### src/rtl/vars_states_loader.sv
// rtl/vars_states_loader.sv - moves per-variable state words between BRAM and the engine load/update port
// Optional VARS_LOADER_BURST_WR_EN: strobe all engine banks together once the load vector is complete.
module vars_states_loader #(
  parameter int NUM_VARS         = 8,
  parameter int WIDTH_VAR_STATES = 17,
  parameter int ADDR_WIDTH       = 9
) (
  input  logic                                 clk,
  input  logic                                 rst,
  input  logic                                 start_load_i,
  input  logic                                 start_store_i,
  input  logic [ADDR_WIDTH-1:0]                base_addr_i,
  output logic                                 busy_o,
  output logic                                 done_o,
  output logic                                 mem_rd_en_o,
  output logic [ADDR_WIDTH-1:0]                mem_rd_addr_o,
  input  logic [WIDTH_VAR_STATES-1:0]          mem_rd_data_i,
  output logic                                 mem_wr_en_o,
  output logic [ADDR_WIDTH-1:0]                mem_wr_addr_o,
  output logic [WIDTH_VAR_STATES-1:0]          mem_wr_data_o,
  output logic [NUM_VARS-1:0]                  wr_states_o,
  output logic [WIDTH_VAR_STATES*NUM_VARS-1:0] vars_states_o,
  input  logic [WIDTH_VAR_STATES*NUM_VARS-1:0] vars_states_i
);

  localparam int W  = WIDTH_VAR_STATES;
  localparam int CW = (NUM_VARS > 2) ? $clog2(NUM_VARS) : 1;

  typedef enum logic [2:0] {
    S_IDLE, S_LOAD, S_LOAD_DRAIN, S_STORE, S_DONE
  } state_t;

  state_t                r_state, w_next;
  logic [CW-1:0]         r_cnt;
  logic [ADDR_WIDTH-1:0] r_base;
  logic [W-1:0]          r_slots [NUM_VARS];
  logic [W-1:0]          r_snap  [NUM_VARS];
  logic                  r_rd_vld;
  logic [CW-1:0]         r_rd_idx;
  logic [NUM_VARS-1:0]   r_wr_states;
  logic [ADDR_WIDTH-1:0] w_addr;

  always_comb begin
    w_next = r_state;
    case (r_state)
      S_IDLE: begin
        if (start_load_i)       w_next = S_LOAD;
        else if (start_store_i) w_next = S_STORE;
      end
      S_LOAD:       if (r_cnt == CW'(NUM_VARS - 1)) w_next = S_LOAD_DRAIN;
      S_LOAD_DRAIN: if (r_cnt == CW'(1))            w_next = S_DONE;
      S_STORE:      if (r_cnt == CW'(NUM_VARS - 1)) w_next = S_DONE;
      S_DONE:       w_next = S_IDLE;
      default:      w_next = S_IDLE;
    endcase
  end

`ifndef VARS_LOADER_BURST_WR_EN
  logic [NUM_VARS-1:0] w_onehot;
  always_comb begin
    w_onehot = '0;
    for (int k = 0; k < NUM_VARS; k++)
      w_onehot[NUM_VARS-1-k] = r_rd_vld && (r_rd_idx == CW'(k));
  end
`endif

  always_ff @(posedge clk) begin
    if (!rst) begin
      r_state     <= S_IDLE;
      r_cnt       <= '0;
      r_base      <= '0;
      r_rd_vld    <= 1'b0;
      r_rd_idx    <= '0;
      r_wr_states <= '0;
      for (int k = 0; k < NUM_VARS; k++) begin
        r_slots[k] <= '0;
        r_snap[k]  <= '0;
      end
    end else begin
      r_state <= w_next;
      // r_cnt restarts on every state change; it indexes the word within LOAD/STORE and times the drain
      r_cnt   <= (w_next != r_state) ? '0 : r_cnt + CW'(1);
      if (r_state == S_IDLE && w_next != S_IDLE)
        r_base <= base_addr_i;
      if (r_state == S_IDLE && w_next == S_STORE)
        for (int k = 0; k < NUM_VARS; k++)
          r_snap[k] <= vars_states_i[W*(NUM_VARS-k)-1 -: W];
      // BRAM returns data one cycle after the strobe; track which slot it belongs to
      r_rd_vld <= (r_state == S_LOAD);
      r_rd_idx <= r_cnt;
      if (r_rd_vld)
        r_slots[r_rd_idx] <= mem_rd_data_i;
`ifdef VARS_LOADER_BURST_WR_EN
      r_wr_states <= (r_rd_vld && r_rd_idx == CW'(NUM_VARS - 1)) ? '1 : '0;
`else
      r_wr_states <= w_onehot;
`endif
    end
  end

  assign w_addr = r_base + ADDR_WIDTH'(r_cnt);

  assign busy_o        = (r_state != S_IDLE);
  assign done_o        = (r_state == S_DONE);
  assign mem_rd_en_o   = (r_state == S_LOAD);
  assign mem_rd_addr_o = w_addr;
  assign mem_wr_en_o   = (r_state == S_STORE);
  assign mem_wr_addr_o = w_addr;
  assign mem_wr_data_o = r_snap[r_cnt];
  assign wr_states_o   = r_wr_states;

  for (genvar k = 0; k < NUM_VARS; k++) begin : g_pack
    assign vars_states_o[W*(NUM_VARS-k)-1 -: W] = r_slots[k];
  end

endmodule

### config.mk
export PLATFORM = asap7
export DESIGN_NAME = vars_states_loader
export DESIGN_NICKNAME = d
export VERILOG_FILES = /design/src/rtl/vars_states_loader.sv
export SDC_FILE = /design/constraint.sdc
export NUM_CORES = 1
export LEC_CHECK = 0
export BUFFER_PORTS_ARGS = -buffer_cell BUFx2_ASAP7_75t_R
export CAP_MARGIN = 40
export CORE_ASPECT_RATIO = 1.4
export CORE_MARGIN = 1
export CORE_UTILIZATION = 45
export CORNER = TC
export DETAILED_ROUTE_END_ITERATION = 6
export GPL_TIMING_DRIVEN = 0
export PLACE_DENSITY = 0.7
export SYNTH_ARGS = -nofsm -noshare
export SYNTH_HDL_FRONTEND = slang
export SYNTH_SLANG_ARGS = --single-unit
### constraint.sdc
# times in ps, capacitances in fF
create_clock -name clk -period 626 [get_ports clk]
set_clock_uncertainty 15 [all_clocks]
set_input_delay 31.3 -clock clk [delete_from_list [all_inputs] [get_ports clk]]
set_output_delay 31.3 -clock clk [all_outputs]
set_load 0.5 [all_outputs]
==> impl_metrics.tcl, run 1 <==
set metrics [dict create \
    status "finished, violations left" \
    violations "negative hold slack" \
    fin_crit_ps 509 \
    synth.area.top_cells "DFFHQNx1 (51%), AO22x1 (14%), INVx1 (7.5%)" \
    grt_setup_unrepaired "no" \
    ys_seq_area_frac 0.505 \
    dp_hpwl_mm 3.72 \
    reg2reg_depth 8 \
    synth_top_flop_cell "DFFHQNx1" \
    finalNetCount 2368 \
    hold_viol 2 \
    wl_m2_mm 1.73 \
    wire_per_inst_um 2.36 \
    cts_buffer_depth 3 \
    syn_to_final_growth_pct 46.1 \
    tightestPinTransition_ps 104 \
    nFillCells 1616 \
    critical_path_class "flop to output port" \
    place_inst 1762 \
    numCtsBuffers 16 \
    grt_max_degree 26 \
    port_buffers 347 \
    viasPerCell 6.85 \
    drc 0 \
    layout_common_cells "BUFx2 (1024), DFFHQNx1 (299), INVx1 (295), AO22x1 (181), OA211x2 (63)" \
    cts.sinks 299 \
    hold_path.class "input pin to flop" \
    track_usage 0.127 \
    maxSlewViolCount 0 \
    postSynthAreaPerCell_um2 0.139 \
    worstSetupStartpointType "flop" \
    power_density_nw_per_um2 4890 \
    clk_latency_ps 87 \
    relSlewSlack 0.676 \
    rows 85 \
    yosysUniqueCellTypes 30 \
    drt-total-wl_mm 5.62 \
    ioPinCount 349 \
    ys_ff_latch 299 \
    clk_pin_slew_ps 20 \
    dpl_cell_area_um2 203 \
    start_util 0.455 \
    cts_setup_buffers 0 \
    hold_path_depth 5 \
    ctsResizeCount 0 \
    grt_pass1_wl_mm 7.52 \
    tns_ps 0 \
    netlist_area_um2 173 \
    arrival_ps 462 \
    fin_hold_ws_ps -0.737 \
    max_clock_freq_ghz 1.97 \
    fp.dieW_um 18.6 \
    drtIter0Drc 312 \
    maxCapViolCount 0 \
    worstPathRequired_ps 580 \
    final_common_cell "BUFx2" \
    async_flop_share 0 \
    diodes 0 \
    ant_nets 0 \
    worst_setup_path_end_kind "output port" \
    place_ws_ps 215 \
    dr.pass1.iters 4 \
    core-area_um2 379 \
    synth_warnings 1 \
    wl_m4_um 685 \
    syn_inst 1245 \
    dieArea_um2 467 \
    final_area_um2 252 \
    wl_m3_mm 2.93 \
    cts_tree "done" \
    layout_setup_ws_ps 117 \
    irDropWorstVdd_v 0.00510 \
    period_share 0.812 \
    gp_congestion 0.556 \
    fin_cells 2381 \
    grt.overflow.total 0 \
    syn_nets 1412 \
    cts_root_buffer "BUFx8" \
    leakagePower_nw 241 \
    grt_pass1_vias 13900 \
    h-tree-depth 1 \
    fin_util 0.665 \
    setup_viol 0 \
    die_h_um 25.2 \
    netlist.area_leader.share 0.505 \
    via_count 16300 \
    synth_top_area_cell "DFFHQNx1" \
    cp_max_fo 10 \
    drive_above_1_share 0.551 \
]
## per-layer routing
metal	track usage	up-vias	part of all wire
M2	0.251	8643	0.31
M3	0.283	1334	0.52
M7	0	-	0
M4	0.0400	219	0.12
M5	0.0367	0	0.049
M1	-	6112	-
M6	0	0	0
## final timing paths
| path | from | to | slack (ps) |
|---|---|---|---|
| hold / removal | vars_states_i[135] | r_snap[0][16] | -0.7 |
| setup reg to reg | r_state[0] | r_snap[1][14] | 307 |
| hold reg to reg | r_slots[6][1] | r_slots[6][1] | 51 |
| setup / recovery | r_cnt[0] | mem_wr_addr_o[2] | 117 |
## where the power goes
group | internal (mW) | total (mW) | switching [mW]
clock | 0.195 | 0.390 | 0.195
combinational | 0.133 | 0.234 | 0.102
sequential | 0.595 | 0.607 | 0.0124
## logic make-up (layout without fill, tap and decap cells)
logic type      after synthesis  in the layout  share of synthesized area
flops                       299            299                      0.505
compound gates              399            399                      0.284
simple gates                141            141                     0.0769
buf+inv                     396           1362                      0.125
xor+xnor                      9              9                    0.00836
fa+ha+maj                     1              1                    0.00118
## synthesized netlist by cell type, types with 2 or more instances
| cell type | number |
|---|---|
| BUFx12f | 5 |
| OA21x2 | 23 |
| BUFx3 | 10 |
| OAI21x1 | 3 |
| XOR2x2 | 7 |
| AND2x2 | 7 |
| XNOR2x2 | 2 |
| BUFx6f | 2 |
| OR4x1 | 4 |
| OR3x1 | 25 |
| BUFx2 | 84 |
| AND3x1 | 9 |
| AO22x2 | 40 |
| AO21x1 | 37 |
| OA211x2 | 63 |
| INVx1 | 295 |
| NAND2x1 | 62 |
| NOR2x1 | 18 |
| AO32x1 | 51 |
| AND3x2 | 2 |
| AND5x2 | 3 |
| AND4x1 | 5 |
| DFFHQNx1 | 299 |
| AO22x1 | 181 |
| OR2x2 | 3 |
## metrics by stage
stage	hold slack, ps	total power, mW
4_1_cts	-50.4	1.20
2_1_floorplan	22.9	0.734
3_3_place_gp	39.7	0.793
3_5_place_dp	39.8	0.794
6_report	-0.737	1.23
5_1_grt	-0.119	1.25
## registers in the layout, summed over array words and instances (netlist names)
| signal | flops |
|---|---|
| r_rd_idx | 3 |
| wr_states_o | 8 |
| r_snap | 136 |
| r_cnt | 3 |
| r_rd_vld | 1 |
| r_slots | 136 |
| r_base | 9 |
| r_state | 3 |
## final cells by class
class | instances | area [µm²] | area share
repair buffers | 938 | 68.4 | 0.271
inverters | 295 | 12.9 | 0.0512
multi-input cells | 550 | 63.9 | 0.253
plain buffers | 101 | 8.60 | 0.0341
clock inverters | 2 | 0.175 | 0.000694
well taps | 170 | 4.96 | 0.0197
flip-flops and latches | 299 | 87.2 | 0.346
clock buffers | 26 | 5.98 | 0.0237
## worst max-delay path, cell delays in order, from the launching register on
cell and delay [ps]:
DFFHQNx1 49, BUFx2 32, BUFx2 43, BUFx2 43, BUFx2 40, OR2x2 31
FAx1 24, XNOR2x2 41, XNOR2x2 28, BUFx2 20, BUFx2 18
## what timing repair did
item                       in CTS  in global routing
hold buffers                  360                231
setup endpoints to repair       0                  0
hold endpoints to repair      283                237
Power figures use the tool's default switching activity.
==> inputs of run 2 (changes only) <==
--- a/config.mk
+++ b/config.mk
@@ -5,6 +5,7 @@
 export SDC_FILE = /design/constraint.sdc
 export NUM_CORES = 1
 export LEC_CHECK = 0
+export ABC_AREA = 1
 export BUFFER_PORTS_ARGS = -buffer_cell BUFx2_ASAP7_75t_R
 export CAP_MARGIN = 40
 export CORE_ASPECT_RATIO = 1.4
@@ -13,7 +14,7 @@
 export CORNER = TC
 export DETAILED_ROUTE_END_ITERATION = 6
 export GPL_TIMING_DRIVEN = 0
-export PLACE_DENSITY = 0.7
+export PLACE_DENSITY = 0.73
 export SYNTH_ARGS = -nofsm -noshare
 export SYNTH_HDL_FRONTEND = slang
 export SYNTH_SLANG_ARGS = --single-unit
==> constraint.sdc (replaced) <==
# times in ps, capacitances in fF
create_clock -name clk -period 410 [get_ports clk]
set_clock_uncertainty 15 [all_clocks]
set_input_delay 20.5 -clock clk [delete_from_list [all_inputs] [get_ports clk]]
set_output_delay 20.5 -clock clk [all_outputs]
set_load 0.5 [all_outputs]
==> run 2 against run 1 <==
Effect of this change: the run now ends clean; critical path depth is 4 lower; clock-buffer cell count is 1 lower; clock power is 58% higher; utilization is 0.97 points higher; largest cell class unchanged; largest power group unchanged.
==> impl_metrics.tcl, run 2 <==
set metrics [dict create \
    dpl_cell_area_um2 208 \
    cp_max_fo 10 \
    rr_endpoint "r_snap[2][15]" \
    drt-total-wl_mm 6.02 \
    yosysMostFrequentCell "INVx1" \
    r2r_start "r_state[0]" \
    dieArea_um2 478 \
    grt_pass1_wl_mm 7.62 \
    drtIter0Drc 302 \
    via_count 16400 \
    status "complete, no violations" \
    m4_usage 0.0438 \
    fin_util 0.674 \
    wire_per_inst_um 2.49 \
    yosysUniqueCellTypes 34 \
    m2_usage 0.255 \
    syn_inst 1216 \
    ioPinCount 349 \
    cpPeakStageDelay_ps 56 \
    power_mw 1.93 \
    ys_seq_area_frac 0.492 \
    fin_hold_ws_ps 3.26 \
    critical_path_class "flop to output port" \
    crit_top_cell "BUFx2" \
    die_h_um 25.5 \
    clk_pin_slew_ps 18 \
    slowest_stage "BUFx2" \
    drc 0 \
    numCtsBuffers 16 \
    h-tree-depth 1 \
    use_m3 0.278 \
    ant_nets 0 \
    gp_congestion 0.568 \
    layout_common_cells "BUFx2 (1060), INVx1 (319), DFFHQNx1 (298), AO22x2 (140), OAI22x1 (120)" \
    maxSlewViolCount 0 \
    critical_path.cell_chain "BUFx3 > BUFx2 > BUFx2 > AOI221x1 > AOI22x1 > BUFx2" \
    final_common_cell "BUFx2" \
    worstSetupStartpointType "flop" \
    setup_viol 0 \
    power_density_nw_per_um2 7380 \
    synth_top_area_cell "DFFHQNx1" \
    async_flop_share 0 \
    synth.area.top_cells "DFFHQNx1 (49%), AO22x2 (12%), OAI22x1 (9.9%)" \
    start_util 0.456 \
    worstPathRequired_ps 375 \
    hold_path.class "input pin to flop" \
    synth_top_flop_cell "DFFHQNx1" \
    arrival_ps 365 \
    cts.sinks 299 \
    period_share 0.976 \
    final_area_um2 262 \
    grt.overflow.total 0 \
    max_clock_freq_ghz 2.50 \
    reg_top3 "r_slots x136, r_snap x136, r_base x9" \
    finalNetCount 2406 \
    leakagePower_nw 251 \
    core-area_um2 389 \
    port_buffers 347 \
    ys_ff_latch 299 \
    cts_root_buffer "BUFx8" \
    worst_setup_path_end_kind "output port" \
    netlist.area_leader.share 0.492 \
    cts_tree "done" \
    diodes 0 \
    dp_hpwl_mm 3.71 \
    top_usage_layer "M3" \
    synth_warnings 1 \
    clk_latency_ps 85 \
    hold_viol 0 \
    postSynthAreaPerCell_um2 0.146 \
    grt_max_degree 27 \
    tightestPinTransition_ps 116 \
    fin_crit_ps 400 \
    irDropWorstVdd_v 0.00340 \
    grt_pass1_vias 13800 \
    syn_to_final_growth_pct 47.9 \
    drive_above_1_share 0.585 \
    crit_end "mem_wr_data_o[9]" \
    track_usage 0.127 \
    rows 86 \
    maxCapViolCount 0 \
    critPathLaunch "r_cnt[2]" \
    r2r_slack_ps 103 \
    synth_commonest_cells "INVx1 (319), DFFHQNx1 (299), AO22x2 (140), OAI22x1 (120), AO21x1 (64)" \
    reg2reg_depth 7 \
    viasPerCell 6.78 \
    cts_buffer_depth 3 \
    dr.pass1.iters 5 \
    fp.dieW_um 18.8 \
    relSlewSlack 0.637 \
    syn_nets 1383 \
    netlist_area_um2 177 \
]
==> run 2: changes by cell type after synthesis, sizes merged, moves of 16 or more <==
cell    before  now
INV        295  324
AOI22        0   16
AO21        37   64
NAND2       62   15
AO32        51    0
OR3         25    1
OAI22        0  120
OA211       63    0
AOI21        0   16
AO22       221  157
AOI221       0   30
==> run 2: stage by stage <==
step | cells | setup WS [ps] | TNS (ps)
after detailed placement | 1735 | 78.1 | 0
after global placement | 1735 | 77.8 | 0
final | 2421 | 9.84 | 0
after floorplan | 1216 | 144 | 0
after global routing | 2421 | -0.442 | -0.442
after CTS | 2119 | 12.5 | 0
==> run 2: layer usage <==
| layer | wire (µm) | vias up |
|---|---|---|
| M7 | 8 | - |
| M4 | 826 | 250 |
| M6 | 8 | 2 |
| M5 | 379 | 6 |
| M2 | 1800 | 8499 |
| M3 | 2990 | 1576 |
| M1 | - | 6088 |
==> run 2: how the worst min path moves through the flow <==
stage	slack, ps	start	endpoint	depth (start not counted)
finish	3	start_store_i	r_state[1]	8
global route	2	base_addr_i[7]	r_base[7]	7
CTS	-61	vars_states_i[54]	r_snap[4][3]	2
detailed placement	31	mem_rd_data_i[15]	r_slots[4][15]	2
global placement	30	mem_rd_data_i[12]	r_slots[4][12]	2
floorplan	12	mem_rd_data_i[10]	r_slots[4][10]	1
==> run 2: cell type report <==
class | instances | area, µm²
multi-input combinational | 503 | 67.2
buffer | 90 | 8.73
fill | 1580 | 127
timing repair buffer | 1005 | 73.3
tap | 172 | 5.02
clock buffer | 25 | 6.14
clock inverter | 3 | 0.292
inverter | 324 | 14.3
sequential | 299 | 87.2
==> run 2: cell families (layout without fill, tap and decap cells) <==
kind of cell             Yosys count  count (layout)  share of synthesized area
flip-flops                       299             299                      0.492
XOR/XNOR                           8               8                    0.00724
buffers and inverters            414            1447                      0.130
AND/OR/NAND/NOR                   67              67                     0.0392
adder cells (fa/ha/maj)            1               1                    0.00115
AO/OA/AOI/OAI                    427             427                      0.331
==> run 2: repair_timing <==
action,in CTS,in global routing
resized for setup,2,1
pin swaps,0,0
endpoints found under the setup margin,15,5
hold endpoints to repair,289,219
hold buffers,355,302
setup buffers,1,0
==> run 2: critical path, delay by kind of cell, from the launching register on <==
| kind | cells | cell delay, ps |
|---|---|---|
| flops | 1 | 51 |
| buf+inv | 4 | 151 |
| compound gates | 2 | 69 |
==> run 2: power by group <==
part           internal, mW  switching [mW]
logic                 0.208           0.181
registers             0.908          0.0199
clock network         0.315           0.302
==> inputs of run 3 (changes only) <==
--- a/config.mk
+++ b/config.mk
@@ -14,6 +14,7 @@
 export CORNER = TC
 export DETAILED_ROUTE_END_ITERATION = 6
 export GPL_TIMING_DRIVEN = 0
+export MAX_ROUTING_LAYER = M5
 export PLACE_DENSITY = 0.73
 export SYNTH_ARGS = -nofsm -noshare
 export SYNTH_HDL_FRONTEND = slang
==> constraint.sdc (replaced) <==
# times in ps, capacitances in fF
create_clock -name clk -period 410 [get_ports clk]
set_clock_uncertainty 15 [all_clocks]
set_input_delay 41 -clock clk [delete_from_list [all_inputs] [get_ports clk]]
set_output_delay 41 -clock clk [all_outputs]
set_load 0.5 [all_outputs]
==> run 3 against run 2 <==
Effect of this change: via count is 7.2% lower; wire length is 8.9% lower; sequential cell count stayed put; non-clock buffer count is 167 lower; clock-buffer cell count stayed put; final area is 4.6% lower; sequential share of layout area is 1.6 points higher; setup slack worse by 1.9 ps; total power is 1.8% lower; hold slack worse by 2.6 ps.
==> impl_metrics.tcl, run 3 (synthesized netlist as in run 2, its figures left out) <==
set metrics [dict create \
    nFillCells 1712 \
    diodes 0 \
    grt_pass1_vias 13600 \
    arrival_ps 346 \
    clk_pin_slew_ps 18 \
    finalNetCount 2239 \
    maxSlewViolCount 0 \
    slowest_stage "DFFHQNx1" \
    cts.sinks 299 \
    syn_to_final_growth_pct 41.1 \
    layout_common_cells "BUFx2 (888), INVx1 (319), DFFHQNx1 (298), AO22x2 (140), OAI22x1 (120)" \
    cpPeakStageDelay_ps 49 \
    r2r_start "r_state[0]" \
    crit_top_cell "BUFx2" \
    reg2reg_depth 7 \
    wire_per_inst_um 2.43 \
    ant_nets 0 \
    cts_buffer_depth 3 \
    power_mw 1.90 \
    final_common_cell "BUFx2" \
    leakagePower_nw 240 \
    hold_path_depth 6 \
    layout_setup_ws_ps 7.93 \
    irDropWorstVdd_v 0.00379 \
    maxCapViolCount 0 \
    drive_above_1_share 0.552 \
    critical_path.cell_chain "BUFx2 > BUFx3 > BUFx2 > AO21x1 > AO21x1 > AOI22x1 > BUFx2" \
    ioPinCount 349 \
    fp.dieW_um 18.8 \
    via_count 15200 \
    max_clock_freq_ghz 2.49 \
    gp_congestion 0.609 \
    critical_path_class "flop to output port" \
    core-area_um2 389 \
    cts_tree "done" \
    grt.overflow.total 0 \
    status "complete, no violations" \
    min_from "start_load_i" \
    drtIter0Drc 275 \
    min_to "r_state[1]" \
    rr_endpoint "r_snap[2][15]" \
    drc 0 \
    hold_path.class "input pin to flop" \
    power_density_nw_per_um2 7600 \
    viasPerCell 6.76 \
    r2r_slack_ps 106 \
    fin_crit_ps 402 \
    port_buffers 347 \
    worstPathRequired_ps 354 \
    dr.pass1.iters 4 \
    grt_pass1_wl_mm 7.62 \
    worstSetupStartpointType "flop" \
    dieArea_um2 478 \
    cts_root_buffer "BUFx8" \
    h-tree-depth 1 \
    period_share 0.981 \
    cp_max_fo 10 \
    worst_setup_path_end_kind "output port" \
    grt_setup_unrepaired "yes" \
    place_ws_ps 57.6 \
    relSlewSlack 0.645 \
    die_h_um 25.5 \
    clk_latency_ps 86 \
    tightestPinTransition_ps 113 \
    setup_viol 0 \
    track_usage 0.166 \
    numCtsBuffers 16 \
    grt_max_degree 27 \
    hold_viol 0 \
    rows 86 \
    start_util 0.456 \
    dp_hpwl_mm 3.71 \
    reg_top3 "r_slots x136, r_snap x136, r_base x9" \
    drt-total-wl_mm 5.49 \
]
[run 3: power breakdown]
part	total, mW	switching, mW	internal [mW]
registers	0.928	0.0186	0.909
clock network	0.616	0.301	0.315
logic	0.357	0.170	0.187
[run 3: per-stage QoR]
stage / area [µm²] / util / cells / setup TNS, ps / hold slack [ps]
global placement: 208 / 0.534 / 1735 / 0 / 36.0
detailed placement: 208 / 0.534 / 1735 / 0 / 36.5
floorplan: 177 / - / 1216 / 0 / 32.6
CTS: 240 / 0.618 / 2118 / 0 / -40.7
global route: 250 / 0.644 / 2254 / -6.13 / 0.00325
finish: 250 / 0.644 / 2254 / 0 / 0.701
[run 3: cell type report]
| cell class | instances | area, µm² | area share |
|---|---|---|---|
| plain buffers | 90 | 8.88 | 0.0355 |
| clock buffers | 25 | 6.14 | 0.0245 |
| clock inverters | 3 | 0.292 | 0.00117 |
| inverters | 324 | 14.3 | 0.0571 |
| multi-input cells | 503 | 67.2 | 0.269 |
| flip-flops and latches | 299 | 87.2 | 0.349 |
| well taps | 172 | 5.02 | 0.0200 |
| repair buffers | 838 | 61.2 | 0.245 |
[run 3: critical path, delay by kind of cell, from the launching register on]
family          cells  cell delay [ps]
buf+inv             4              129
compound gates      3               78
flops               1               49
[run 3: worst max path at each step]
stage,start,end,slack (ps),depth (start not counted)
after floorplan,r_cnt[1],mem_wr_addr_o[4],123,6
after global placement,r_cnt[1],mem_wr_data_o[11],57,6
after detailed placement,r_cnt[1],mem_wr_data_o[5],58,6
after CTS,r_cnt[0],mem_wr_data_o[5],3,7
after global routing,r_cnt[0],mem_wr_data_o[13],-2,7
final,r_cnt[0],mem_wr_data_o[10],8,7
[run 3: timing repair]
action / in CTS / in global routing
hold buffers: 354 / 135
pin swaps: 0 / 1
cloned: 0 / 0
endpoints found under the hold margin: 254 / 85
resized for setup: 4 / 7
setup buffers: 1 / 1
endpoints found under the setup margin: 20 / 15
[run 3: routing by layer]
layer | share of wire | routed length (µm) | track usage
M7 | 0 | 0 | -
M6 | 0 | 0 | -
M5 | 0.046 | 251 | 0.0360
M4 | 0.13 | 693 | 0.0391
M3 | 0.51 | 2800 | 0.282
M2 | 0.32 | 1740 | 0.260
